===== config.mk =====
export PLATFORM = ihp-sg13g2
export DESIGN_NAME = sram_rr_scheduler
export DESIGN_NICKNAME = d
export VERILOG_FILES = /design/src/rtl/sram_rr_scheduler.sv
export SDC_FILE = /design/constraint.sdc
export NUM_CORES = 1
export LEC_CHECK = 0
export BUFFER_PORTS_ARGS = -buffer_cell sg13g2_buf_2
export CAP_MARGIN = 0
export CORE_UTILIZATION = 53
export CTS_BUF_LIST = sg13g2_buf_8
export DETAILED_ROUTE_END_ITERATION = 6
export PLACE_DENSITY = 0.95
export SLEW_MARGIN = 20
export SYNTH_ARGS = -nofsm -noshare
export SYNTH_HDL_FRONTEND = slang
export SYNTH_SLANG_ARGS = --single-unit
export TNS_END_PERCENT = 5

===== constraint.sdc =====
create_clock -name sram_clock -period 4.3 [get_ports sram_clock]
set_input_delay 0.86 -clock sram_clock [delete_from_list [all_inputs] [get_ports sram_clock]]
set_output_delay 0.86 -clock sram_clock [all_outputs]
set_load 0.05 [all_outputs]

===== src/rtl/sram_rr_scheduler.sv =====
// rtl/sram_rr_scheduler.sv - round-robin scheduler sharing one SRAM port among two writers and two readers
module sram_rr_scheduler #(
    parameter int ADDR_W       = 18,
    parameter int DATA_W       = 32,
    parameter int READ_LATENCY = 3,
    parameter int CREDITS      = 8
) (
    input  logic              sram_clock,
    input  logic              reset_n,
    input  logic              w0_valid,
    output logic              w0_ready,
    input  logic [ADDR_W-1:0] w0_addr,
    input  logic [DATA_W-1:0] w0_data,
    input  logic [3:0]        w0_mask,
    input  logic              w1_valid,
    output logic              w1_ready,
    input  logic [ADDR_W-1:0] w1_addr,
    input  logic [DATA_W-1:0] w1_data,
    input  logic [3:0]        w1_mask,
    input  logic              r0_valid,
    output logic              r0_ready,
    input  logic [ADDR_W-1:0] r0_addr,
    output logic              r0_dout_valid,
    output logic [DATA_W-1:0] r0_dout,
    input  logic              r0_credit_return,
    input  logic              r1_valid,
    output logic              r1_ready,
    input  logic [ADDR_W-1:0] r1_addr,
    output logic              r1_dout_valid,
    output logic [DATA_W-1:0] r1_dout,
    input  logic              r1_credit_return,
    input  logic              sram_ready,
    output logic              sram_addr_valid,
    output logic [ADDR_W-1:0] sram_addr,
    output logic [DATA_W-1:0] sram_data_in,
    output logic [3:0]        sram_write_mask,
    input  logic [DATA_W-1:0] sram_data_out,
    input  logic              sram_data_out_valid,
    output logic [1:0]        err
);

    localparam logic [3:0] CRED_MAX = 4'(CREDITS);

    logic [1:0] rr_ptr;
    logic [3:0] credit_0, credit_1;
    logic [3:0] eligible, grant;
    logic [1:0] winner, idx;
    logic       any_grant;

    logic       cmd_is_read, cmd_port;
    logic [READ_LATENCY-1:0] tag_valid, tag_port;
    logic       head_valid, head_port;

    // Ring order: bit 0 = W0, 1 = W1, 2 = R0, 3 = R1
    always_comb begin
        eligible  = '0;
        grant     = '0;
        winner    = rr_ptr;
        idx       = '0;
        any_grant = 1'b0;
        if (sram_ready)
            eligible = {r1_valid && (credit_1 != 4'd0), r0_valid && (credit_0 != 4'd0),
                        w1_valid, w0_valid};
        for (int i = 0; i < 4; i++) begin
            idx = rr_ptr + 2'(i);
            if (!any_grant && eligible[idx]) begin
                any_grant = 1'b1;
                winner    = idx;
            end
        end
        if (any_grant)
            grant[winner] = 1'b1;
    end

    // Readies are gated by reset so every output reads 0 while reset is held
    assign w0_ready = grant[0] & reset_n;
    assign w1_ready = grant[1] & reset_n;
    assign r0_ready = grant[2] & reset_n;
    assign r1_ready = grant[3] & reset_n;

    assign head_valid = tag_valid[READ_LATENCY-1];
    assign head_port  = tag_port[READ_LATENCY-1];

    always_ff @(posedge sram_clock or negedge reset_n) begin
        if (!reset_n) begin
            rr_ptr          <= 2'd0;
            sram_addr_valid <= 1'b0;
            sram_addr       <= '0;
            sram_data_in    <= '0;
            sram_write_mask <= 4'd0;
            cmd_is_read     <= 1'b0;
            cmd_port        <= 1'b0;
        end else begin
            sram_addr_valid <= any_grant;
            cmd_is_read     <= any_grant && winner[1];
            cmd_port        <= winner[0];
            if (any_grant) begin
                rr_ptr <= winner + 2'd1;
                case (winner)
                    2'd0: begin
                        sram_addr       <= w0_addr;
                        sram_data_in    <= w0_data;
                        sram_write_mask <= w0_mask;
                    end
                    2'd1: begin
                        sram_addr       <= w1_addr;
                        sram_data_in    <= w1_data;
                        sram_write_mask <= w1_mask;
                    end
                    2'd2: begin
                        sram_addr       <= r0_addr;
                        sram_data_in    <= '0;
                        sram_write_mask <= 4'd0;
                    end
                    default: begin
                        sram_addr       <= r1_addr;
                        sram_data_in    <= '0;
                        sram_write_mask <= 4'd0;
                    end
                endcase
            end
        end
    end

    // Tag enters on the cycle the read command is on the bus, so it reaches the head with the data
    always_ff @(posedge sram_clock or negedge reset_n) begin
        if (!reset_n) begin
            tag_valid     <= '0;
            tag_port      <= '0;
            r0_dout_valid <= 1'b0;
            r1_dout_valid <= 1'b0;
            r0_dout       <= '0;
            r1_dout       <= '0;
        end else begin
            tag_valid[0] <= sram_addr_valid && cmd_is_read;
            tag_port[0]  <= cmd_port;
            for (int i = 1; i < READ_LATENCY; i++) begin
                tag_valid[i] <= tag_valid[i-1];
                tag_port[i]  <= tag_port[i-1];
            end
            r0_dout_valid <= sram_data_out_valid && head_valid && !head_port;
            r1_dout_valid <= sram_data_out_valid && head_valid && head_port;
            if (sram_data_out_valid && head_valid && !head_port)
                r0_dout <= sram_data_out;
            if (sram_data_out_valid && head_valid && head_port)
                r1_dout <= sram_data_out;
        end
    end

    always_ff @(posedge sram_clock or negedge reset_n) begin
        if (!reset_n) begin
            credit_0 <= CRED_MAX;
            credit_1 <= CRED_MAX;
            err      <= 2'b00;
        end else begin
            if (sram_data_out_valid && !head_valid)
                err[0] <= 1'b1;
            if (grant[2] && !r0_credit_return)
                credit_0 <= credit_0 - 4'd1;
            else if (r0_credit_return && !grant[2]) begin
                if (credit_0 == CRED_MAX)
                    err[1] <= 1'b1;
                else
                    credit_0 <= credit_0 + 4'd1;
            end
            if (grant[3] && !r1_credit_return)
                credit_1 <= credit_1 - 4'd1;
            else if (r1_credit_return && !grant[3]) begin
                if (credit_1 == CRED_MAX)
                    err[1] <= 1'b1;
                else
                    credit_1 <= credit_1 + 4'd1;
            end
        end
    end

endmodule

==> metrics.md, run 1 <==
| Metric | Value |
|---|---|
| Number of placement rows | 38 |
| Number of vias after detailed routing | 5804 |
| DRC | 0 |
| Maximum clock frequency | 338 MHz |
| Post-route clock period utilization | 68.8% |
| Number of cells upsized or downsized after cts | 0 |
| Hold slack | 0.190 ns |
| Hold-fix buffer count after cts | 0 |
| Sequential Power Share | 44.4% |
| DIE AREA | 33500 um^2 |
| Internal Dissipation | 4200 uW |
| DRT antenna net count | 0 |
| Power Density | 412 nW/um^2 |
| Sort of element at the start of the critical path | input port |
| Maximum fanout encountered on the critical timing path | 8 |
| Number of instances in the synthesized netlist | 555 |
| Post-synth top area cell | dfrbpq_1 |
| Clock Tree Root | buf_8 |
| Fraction of Metal3 tracks used by global routing | 18.5% |
| Unrepaired setup endpoints after global routing | false |
| Die outline height | 183 um |
| Final global-route overflow total | 0 |
| GR Util Metal4 | 0.549% |
| Number of design-rule violations left by the first detailed-router iteration | 364 |
| GRT Overall Usage | 11.6% |
| Num CTS Buffers | 49 |
| Initial Utilization | 54.8% |
| Total setup buffers inserted after CTS | 0 |
| Number of fill cells | 863 |
| Final setup fails | 0 |
| Post-synthesis instance area | 11600 um^2 |
| HPWL Detailed | 24000 um |
| Library cell contributing the largest single delay on the critical path | a22oi_1 |
| Static leakage power | 0.484 uW |
| Clock tree from TritonCTS | built |
| Max-cap violations | 0 |
| Critical Path Max Stage Delay | 0.27 ns |
| Final weighted congestion in routability-driven placement | 0.630 |
| Number of unique standard cell types used by synthesis | 32 |
| Setup Slack @ Placement | 1.36 ns |
| Pins over their fanout limit | 1 |
| Clk_skew | 0.00998 ns |
| Count of state elements after synthesis | 141 |
| Busiest layer in global routing | Metal2 |
| Syn. warnings | 1 |
| Die Wd | 183 um |
| Number of buffers inserted by port buffering | 312 |
| Number of hold violations in the final report | 0 |
| Number of well taps | 0 |
| CTS HTree Levels | 5 |
| Worst relative slew slack | 79.4% |
| Shortest clock period the worst path allows after layout | 2.96 ns |
| Combinational power share | 36.0% |
| CTS Sinks | 141 |
| Run status | finished with violations |
| Initial antenna violation count | 0 |
| Peak supply drop | 0.00764 V |
| 1st-pass router iterations | 4 |
| Number of global-route vias before repair | 5986 |
| Switching Share | 34.8% |
| Average wire length per cell after detail routing | 31.1 um |
| Net switching power | 2240 uW |
| Final nets | 1133 |
| Data arrival time of the critical path | 2.10 ns |
| CORE AREA | 21200 um^2 |
| Pin count of the biggest net entering global routing | 17 |
| Detailed-route vias per instance | 6.06 |
| Wire length of the first global-routing pass | 43800 um |
| Area fraction of the dominant cell type after synthesis | 59.5% |
| Clock network fraction of total power | 19.6% |
| Cells along the critical path | buf_2 > buf_1 > nand2_1 > a21o_1 > nand2_1 > a21o_1 > a22oi_1 > nor2b_1 > buf_2 |
| Crit. End Element | output port |
| Max-slew violation count | 0 |
| Total Neg Setup Slack | 0 ns |
| Kind of critical path | in -> out |
| Total Routed Length | 29800 um |
| Area growth from synthesis to layout | 34.7% |
| Worst min path class | reg -> reg |
| Clock latency of the later-clocked register in the worst-skew pair | 0.30 ns |
| Metal2 Usage GRT | 28.4% |
| Area contributors post-synth | dfrbpq_1 60%, mux2_1 10%, a22oi_1 7.4%, o21ai_1 4.2%, nand2_1 3.1% |
| Req. time, crit path | 3.44 ns |
| Clk slew on worst S/H paths | 0.02 ns |
| Fraction of final layout cells with drive strength greater than 1 | 38.9% |
| Violated checks | fanout limit |
| Synthesized net count | 741 |
| Count of boundary I/O pins | 313 |
| Crit path setup slack, layout | 1.34 ns |
| Count of inserted antenna diode cells | 0 |
| Sequential share of the synthesized area | 59.5% |
| Synthesized area per cell | 20.9 um^2 |
| Slew @ Worst Pin | 0.516 ns |
| Clk buf depth | 3 |
[kinds of logic after synthesis]
logic type             count (synthesis)  share of synthesized area (%)
multiplexers                          67                           10.5
XOR/XNOR                               7                          0.876
AO/OA/AOI/OAI                        173                           16.2
AND/OR/NAND/NOR                       92                           6.58
flip-flops                           141                           59.5
buffers and inverters                 75                           6.36
[state kept, by name (all words and copies together) (netlist names)]
register,count
tag_valid,3
sram_data_in,32
credit_1,4
rr_ptr,2
r1_dout_valid,1
sram_addr_valid,1
r0_dout_valid,1
credit_0,4
cmd_port,1
r0_dout,32
r1_dout,32
sram_write_mask,4
err,2
sram_addr,18
tag_port,3
cmd_is_read,1
[layout make-up]
| type | count | area (um^2) | area share (%) |
|---|---|---|---|
| Sequential cell | 141 | 6910 | 44.2 |
| Multi-Input combinational cell | 339 | 3960 | 25.3 |
| Timing Repair Buffer | 388 | 3380 | 21.6 |
| Clock buffer | 49 | 1160 | 7.39 |
| Inverter | 28 | 156 | 0.998 |
| Clock inverter | 13 | 70.8 | 0.453 |
[cells in the final DEF (no fill, tap or decap), types with 8 or more instances in the layout]
cell type,synthesis,layout
inv_1,26,39
nor2_1,8,8
a21o_1,8,8
buf_1,17,76
a22oi_1,79,79
a221oi_1,22,22
mux2_1,66,66
buf_2,18,312
buf_8,10,49
nand2_1,49,49
dfrbpq_1,141,141
o21ai_1,54,54
[cell usage after synthesis]
cell and number:
a21o_1 8, a21o_2 1, a21oi_1 7, a21oi_2 2, a221oi_1 22, a22oi_1 79
and2_1 7, and3_1 2, buf_1 17, buf_16 1, buf_2 18, buf_4 1
buf_8 10, dfrbpq_1 141, inv_1 26, inv_2 2, mux2_1 66, mux2_2 1
nand2_1 49, nand2_2 1, nand2b_1 5, nand3_1 5, nor2_1 8, nor2b_1 5
nor2b_2 2, nor3_1 4, nor3_2 2, o21ai_1 54, or2_1 1, or2_2 1
xnor2_1 5, xor2_1 2
[through the flow]
stage	utilization (%)	power (uW)	area (um^2)	std cells
after floorplan	-	4490	11600	555
after global placement	68.1	5100	14400	896
after detailed placement	68.1	5170	14400	896
after CTS	73.9	6450	15600	958
after global routing	73.9	6680	15600	958
final	73.9	6440	15600	958
[worst max-delay path: cells and delay by family]
family          cells  cell delay (ns)
compound gates      3             0.53
buf+inv             3             0.34
simple gates        3             0.35
[power by group through the flow]
stage	Combinational [uW]	Clock (uW)	Sequential (uW)
floorplan	790	0	3700
global placement	2260	0	2840
detailed placement	2300	0	2860
CTS	2310	1270	2860
global route	2430	1340	2910
finish	2320	1260	2860
[routing by layer]
layer   part of all wire [%]  wire [um]  vias to the layer above
Metal5                     0          0                        -
Metal4                   4.1       1230                        0
Metal3                    45      13500                      179
Metal2                    50      15000                     2706
Metal1                     -          -                     2919
[path summary, 6_finish.rpt]
path | startpoint | endpoint | slack, ns | cells past startpoint
min in group asynchronous | reset_n | credit_1[2] | 0.99 | 2
worst max register to register | rr_ptr[0] | sram_data_in[20] | 2.12 | 12
max in group asynchronous | reset_n | r0_dout[18] | 2.27 | 6
worst min-delay path | tag_port[1] | tag_port[2] | 0.19 | 0
worst min register to register | tag_port[1] | tag_port[2] | 0.19 | 0
worst max-delay path | sram_ready | w1_ready | 1.34 | 9
Note: power is estimated with default switching activity, not from simulation.
==> inputs of run 2 (changes only) <==
CORE_UTILIZATION = 50   (was 53)
PLACE_DENSITY = 0.91   (was 0.95)
clock period = 2.79 ns   (was 4.3 ns; I/O delays follow)
==> metrics.md, run 2 (synthesized netlist as in run 1, its figures left out) <==
| Metric | Value |
|---|---|
| Run status | finished with violations |
| Violated checks | fanout limit |
| Number of design-rule violations left by the first detailed-router iteration | 391 |
| Flop2flop setup slack | 0.73 ns |
| Sort of element at the start of the critical path | input port |
| Clk_skew | 0.0123 ns |
| Final global-route overflow total | 0 |
| Peak supply drop | 0.00867 V |
| DRT antenna net count | 0 |
| GRT Overall Usage | 11.1% |
| Library cell contributing the largest single delay on the critical path | o21ai_1 |
| Detailed-route vias per instance | 6.07 |
| Die Wd | 187 um |
| Depth of the worst register-to-register path | 10 |
| Detail Route Metal4 WL | 919 um |
| DIE AREA | 35100 um^2 |
| Worst r2r src | rr_ptr[0] |
| HPWL Detailed | 23600 um |
| Total setup buffers inserted after CTS | 0 |
| Die outline height | 187 um |
| CTS Sinks | 141 |
| CORE AREA | 22400 um^2 |
| Post-placement cell count | 894 |
| Max-cap violations | 0 |
| Worst min path class | reg -> reg |
| Number of buffers inserted by port buffering | 312 |
| Initial Utilization | 51.9% |
| Top Registers | r0_dout x32, r1_dout x32, sram_data_in x32 |
| Wire length of the first global-routing pass | 44600 um |
| Leading cell types in the layout, fill and taps excluded | 315 x buf_2, 141 x dfrbpq_1, 79 x a22oi_1 |
| Slew @ Worst Pin | 0.534 ns |
| Power Density | 636 nW/um^2 |
| Clock Tree Root | buf_8 |
| Post-route clock period utilization | 84.6% |
| Clk slew on worst S/H paths | 0.02 ns |
| Number of vias after detailed routing | 5803 |
| CTS HTree Levels | 5 |
| Clock latency of the later-clocked register in the worst-skew pair | 0.30 ns |
| Total Neg Setup Slack | 0 ns |
| Number of well taps | 0 |
| Worst min-delay path endpoint | tag_valid[2] |
| Final setup fails | 0 |
| Most common cell after layout, fill and taps aside | buf_2 |
| Static leakage power | 0.563 uW |
| Number of placement rows | 39 |
| Pin count of the biggest net entering global routing | 17 |
| Number of hold violations in the final report | 0 |
| Total Routed Length | 30000 um |
| Req. time, crit path | 2.23 ns |
| Cell depth of the worst hold path | 0 |
| Clk buf depth | 3 |
| Crit path buffers/inverters | 4 |
| Unrepaired setup endpoints after global routing | false |
| Count of boundary I/O pins | 313 |
| Final nets | 1131 |
| Maximum fanout encountered on the critical timing path | 8 |
| Length of routed wiring on Metal2 | 14800 um |
| Cell type group with the largest total delay on the critical path | buffers and inverters |
| Final weighted congestion in routability-driven placement | 0.651 |
| Pins over their fanout limit | 1 |
| Maximum clock frequency | 424 MHz |
| Beginning of the worst hold path | tag_valid[1] |
| Area growth from synthesis to layout | 34.6% |
| Num CTS Buffers | 49 |
| Clock tree from TritonCTS | built |
| Data arrival time of the critical path | 1.80 ns |
| Crit. End Element | output port |
| Average wire length per cell after detail routing | 31.4 um |
| Shortest clock period the worst path allows after layout | 2.36 ns |
| Max-slew violation count | 0 |
| Wire length on Metal3 | 14300 um |
| Initial antenna violation count | 0 |
| Worst r2r dst | sram_data_in[25] |
| Cells along the critical path | buf_2 > buf_1 > nand2_1 > buf_1 > o21ai_1 > nor2b_1 > buf_2 |
| Fraction of final layout cells with drive strength greater than 1 | 39.3% |
| 1st-pass router iterations | 5 |
| Hold-fix buffer count after cts | 0 |
| Number of global-route vias before repair | 5986 |
| Non-filler cells in the finished layout | 956 |
| Number of cells upsized or downsized after cts | 0 |
| DRC | 0 |
| Worst relative slew slack | 78.7% |
| Count of inserted antenna diode cells | 0 |
| Critical Path Max Stage Delay | 0.33 ns |
| Kind of critical path | in -> out |
## run 2: cell count changes in the layout (fill, tap and decap cells not counted), sizes merged
| cell | change |
|---|---|
| buf | -2 |
## run 2: worst max path at each step
stage	slack (ns)	to	cells after the start	start
finish	0.43	w0_ready	7	sram_ready
global route	0.35	w0_ready	7	sram_ready
CTS	0.46	w0_ready	7	sram_ready
detailed placement	0.44	sram_data_in[23]	10	sram_ready
global placement	0.50	w0_ready	7	sram_ready
floorplan	0.56	w1_ready	8	w0_valid
## run 2: area by class of cell
class                           instances  area (um^2)
Sequential cell                       141         6910
Fill cell                             939         6740
Multi-Input combinational cell        339         3960
Timing Repair Buffer                  386         3370
Clock buffer                           49         1160
Inverter                               28          156
Clock inverter                         13         70.8
## run 2: layer usage
| metal | part of all wire [%] | GRT usage, % | up-vias |
|---|---|---|---|
| Metal2 | 49 | 26.7 | 2688 |
| Metal3 | 48 | 18.6 | 181 |
| Metal5 | 0.010 | 0 | - |
| Metal4 | 3.1 | 0.0628 | 2 |
| Metal1 | - | - | 2932 |
## run 2: worst reg2reg max path: cells and delay by family (launching register included)
| family | cells | stage delay [ns] |
|---|---|---|
| AO/OA/AOI/OAI | 3 | 0.47 |
| buffers and inverters | 4 | 0.80 |
| flip-flops | 1 | 0.26 |
| multiplexers | 1 | 0.20 |
| AND/OR/NAND/NOR | 2 | 0.21 |
## run 2: metrics by stage
step                worst slack [ns]  hold slack (ns)  util, %  instance area [um^2]  total power [uW]
floorplan                      0.559            0.184        -                 11600              6910
global placement               0.505            0.184     64.4                 14400              7870
detailed placement             0.437            0.184     64.4                 14400              7950
CTS                            0.464            0.191     69.9                 15600              9950
global route                   0.347            0.199     69.9                 15600             10300
finish                         0.430            0.191     69.9                 15600              9940
## run 2: report_power, final
part	switching [uW]	internal, uW	total, uW
sequential	369	4040	4410
combinational	2430	1140	3570
clock	664	1300	1960
total	3470	6470	9940
==> inputs of run 3 (changes only) <==
clock period = 2.4 ns   (was 2.79 ns; I/O delays follow)
==> metrics.md, run 3 (synthesized netlist as in run 1, its figures left out) <==
| Metric | Value |
|---|---|
| Clock tree from TritonCTS | built |
| Total Neg Setup Slack | 0 ns |
| Max-cap violations | 0 |
| Run status | finished with violations |
| Clock latency of the later-clocked register in the worst-skew pair | 0.30 ns |
| Leading cell types in the layout, fill and taps excluded | 315 x buf_2, 141 x dfrbpq_1, 79 x a22oi_1 |
| Post-placement cell count | 902 |
| Number of global-route vias before repair | 6109 |
| Req. time, crit path | 1.92 ns |
| Cell repeated most along the worst path | o21ai_1 |
| Pins over their fanout limit | 1 |
| CTS HTree Levels | 5 |
| Power Density | 734 nW/um^2 |
| Worst min path class | reg -> reg |
| Clk slew on worst S/H paths | 0.02 ns |
| Maximum fanout encountered on the critical timing path | 8 |
| Peak supply drop | 0.00639 V |
| Sort of element at the start of the critical path | flip-flop |
| Clk buf depth | 3 |
| 1st-pass router iterations | 4 |
| Post-route standard cell area excluding fillers | 15700 um^2 |
| Library cell contributing the largest single delay on the critical path | dfrbpq_1 |
| GRT Overall Usage | 11.1% |
| Hold-fix buffer count after cts | 0 |
| Final weighted congestion in routability-driven placement | 0.651 |
| Shortest clock period the worst path allows after layout | 2.09 ns |
| Detailed-route vias per instance | 6.05 |
| Max-slew violation count | 0 |
| Count of inserted antenna diode cells | 0 |
| Data arrival time of the critical path | 1.61 ns |
| Worst relative slew slack | 81.6% |
| Final standard cell utilization of the core | 70.2% |
| Most common cell after layout, fill and taps aside | buf_2 |
| Number of hold violations in the final report | 0 |
| Final nets | 1139 |
| Total Routed Length | 29900 um |
| Detail Route Metal4 WL | 1010 um |
| Maximum clock frequency | 479 MHz |
| Unrepaired setup endpoints after global routing | false |
| Violated checks | fanout limit |
| Clk_skew | 0.0123 ns |
| Non-filler cells in the finished layout | 964 |
| Hold slack | 0.191 ns |
| Total setup buffers inserted after CTS | 0 |
| Number of well taps | 0 |
| Number of fill cells | 954 |
| Average wire length per cell after detail routing | 31.0 um |
| Clock Tree Root | buf_8 |
| Number of buffers inserted by port buffering | 312 |
| Pin count of the biggest net entering global routing | 17 |
| Number of design-rule violations left by the first detailed-router iteration | 347 |
| Static leakage power | 0.556 uW |
| HPWL Detailed | 24200 um |
| Fraction of final layout cells with drive strength greater than 1 | 39.1% |
| Placed instance area | 14500 um^2 |
| Critical Path Max Stage Delay | 0.24 ns |
| Die Wd | 187 um |
| Cell type group with the largest total delay on the critical path | compound AO/OA/AOI/OAI gates |
| Count of boundary I/O pins | 313 |
| Wire length on Metal3 | 14200 um |
| CORE AREA | 22400 um^2 |
| Final setup fails | 0 |
| Wire length of the first global-routing pass | 44700 um |
| Crit. End Element | output port |
| Kind of critical path | reg -> out |
| Length of routed wiring on Metal2 | 14700 um |
| Cells along the critical path | nor3_2 > a21o_2 > o21ai_1 > a21o_1 > o21ai_1 > nor2b_1 > buf_2 |
| Number of placement rows | 39 |
| Die outline height | 187 um |
| Number of cells upsized or downsized after cts | 0 |
| Area growth from synthesis to layout | 35.2% |
| Post-route clock period utilization | 87.0% |
| Num CTS Buffers | 49 |
| DRC | 0 |
| Top Registers | r0_dout x32, r1_dout x32, sram_data_in x32 |
| CTS Sinks | 141 |
| Crit path buffers/inverters | 1 |
| Number of vias after detailed routing | 5834 |
| Slew @ Worst Pin | 0.461 ns |
| Initial Utilization | 51.9% |
| DRT antenna net count | 0 |
| Final global-route overflow total | 0 |
| Initial antenna violation count | 0 |
| DIE AREA | 35100 um^2 |
run 3: stage by stage:
stage	setup WS, ns	total power, uW
final	0.312	11500
after global routing	0.192	12000
after CTS	0.317	11500
after detailed placement	0.195	9250
after global placement	0.326	9140
after floorplan	0.325	8040
run 3: area by class of cell:
class	instances	area [um^2]	share of cell area [%]
clock buffer	49	1160	7.37
clock inverter	13	70.8	0.451
multi-input combinational	339	3960	25.2
timing repair buffer	394	3440	21.9
inverter	28	156	0.995
sequential	141	6910	44.0
run 3: worst paths after layout:
path | startpoint | to | slack, ns | depth (start not counted)
setup reg to reg | credit_0[0] | sram_data_in[19] | 0.46 | 10
hold / removal | tag_valid[1] | tag_valid[2] | 0.19 | 0
hold reg to reg | tag_valid[1] | tag_valid[2] | 0.19 | 0
min in group asynchronous | reset_n | sram_addr[1] | 0.39 | 1
setup / recovery | credit_0[0] | w0_ready | 0.31 | 7
max in group asynchronous | reset_n | sram_addr[10] | 1.06 | 5
run 3: report_power, final:
group	internal [uW]	switching, uW	total (uW)
Combinational	1330	2800	4130
Clock	1510	750	2260
Sequential	4700	436	5130
run 3: routing by layer:
layer,global-route usage (%),vias to the layer above,share of wire (%)
Metal5,0,-,0
Metal3,18.6,171,47
Metal4,0.339,0,3.4
Metal1,-,2937,-
Metal2,26.5,2726,49
run 3: worst register-to-register path: stages, from the launching register on:
cell	delay (ns)
dfrbpq_1	0.24
nor3_2	0.18
a21o_2	0.21
o21ai_1	0.06
a21o_1	0.12
o21ai_1	0.16
buf_1	0.24
buf_1	0.19
buf_1	0.19
a22oi_1	0.11
o21ai_1	0.10
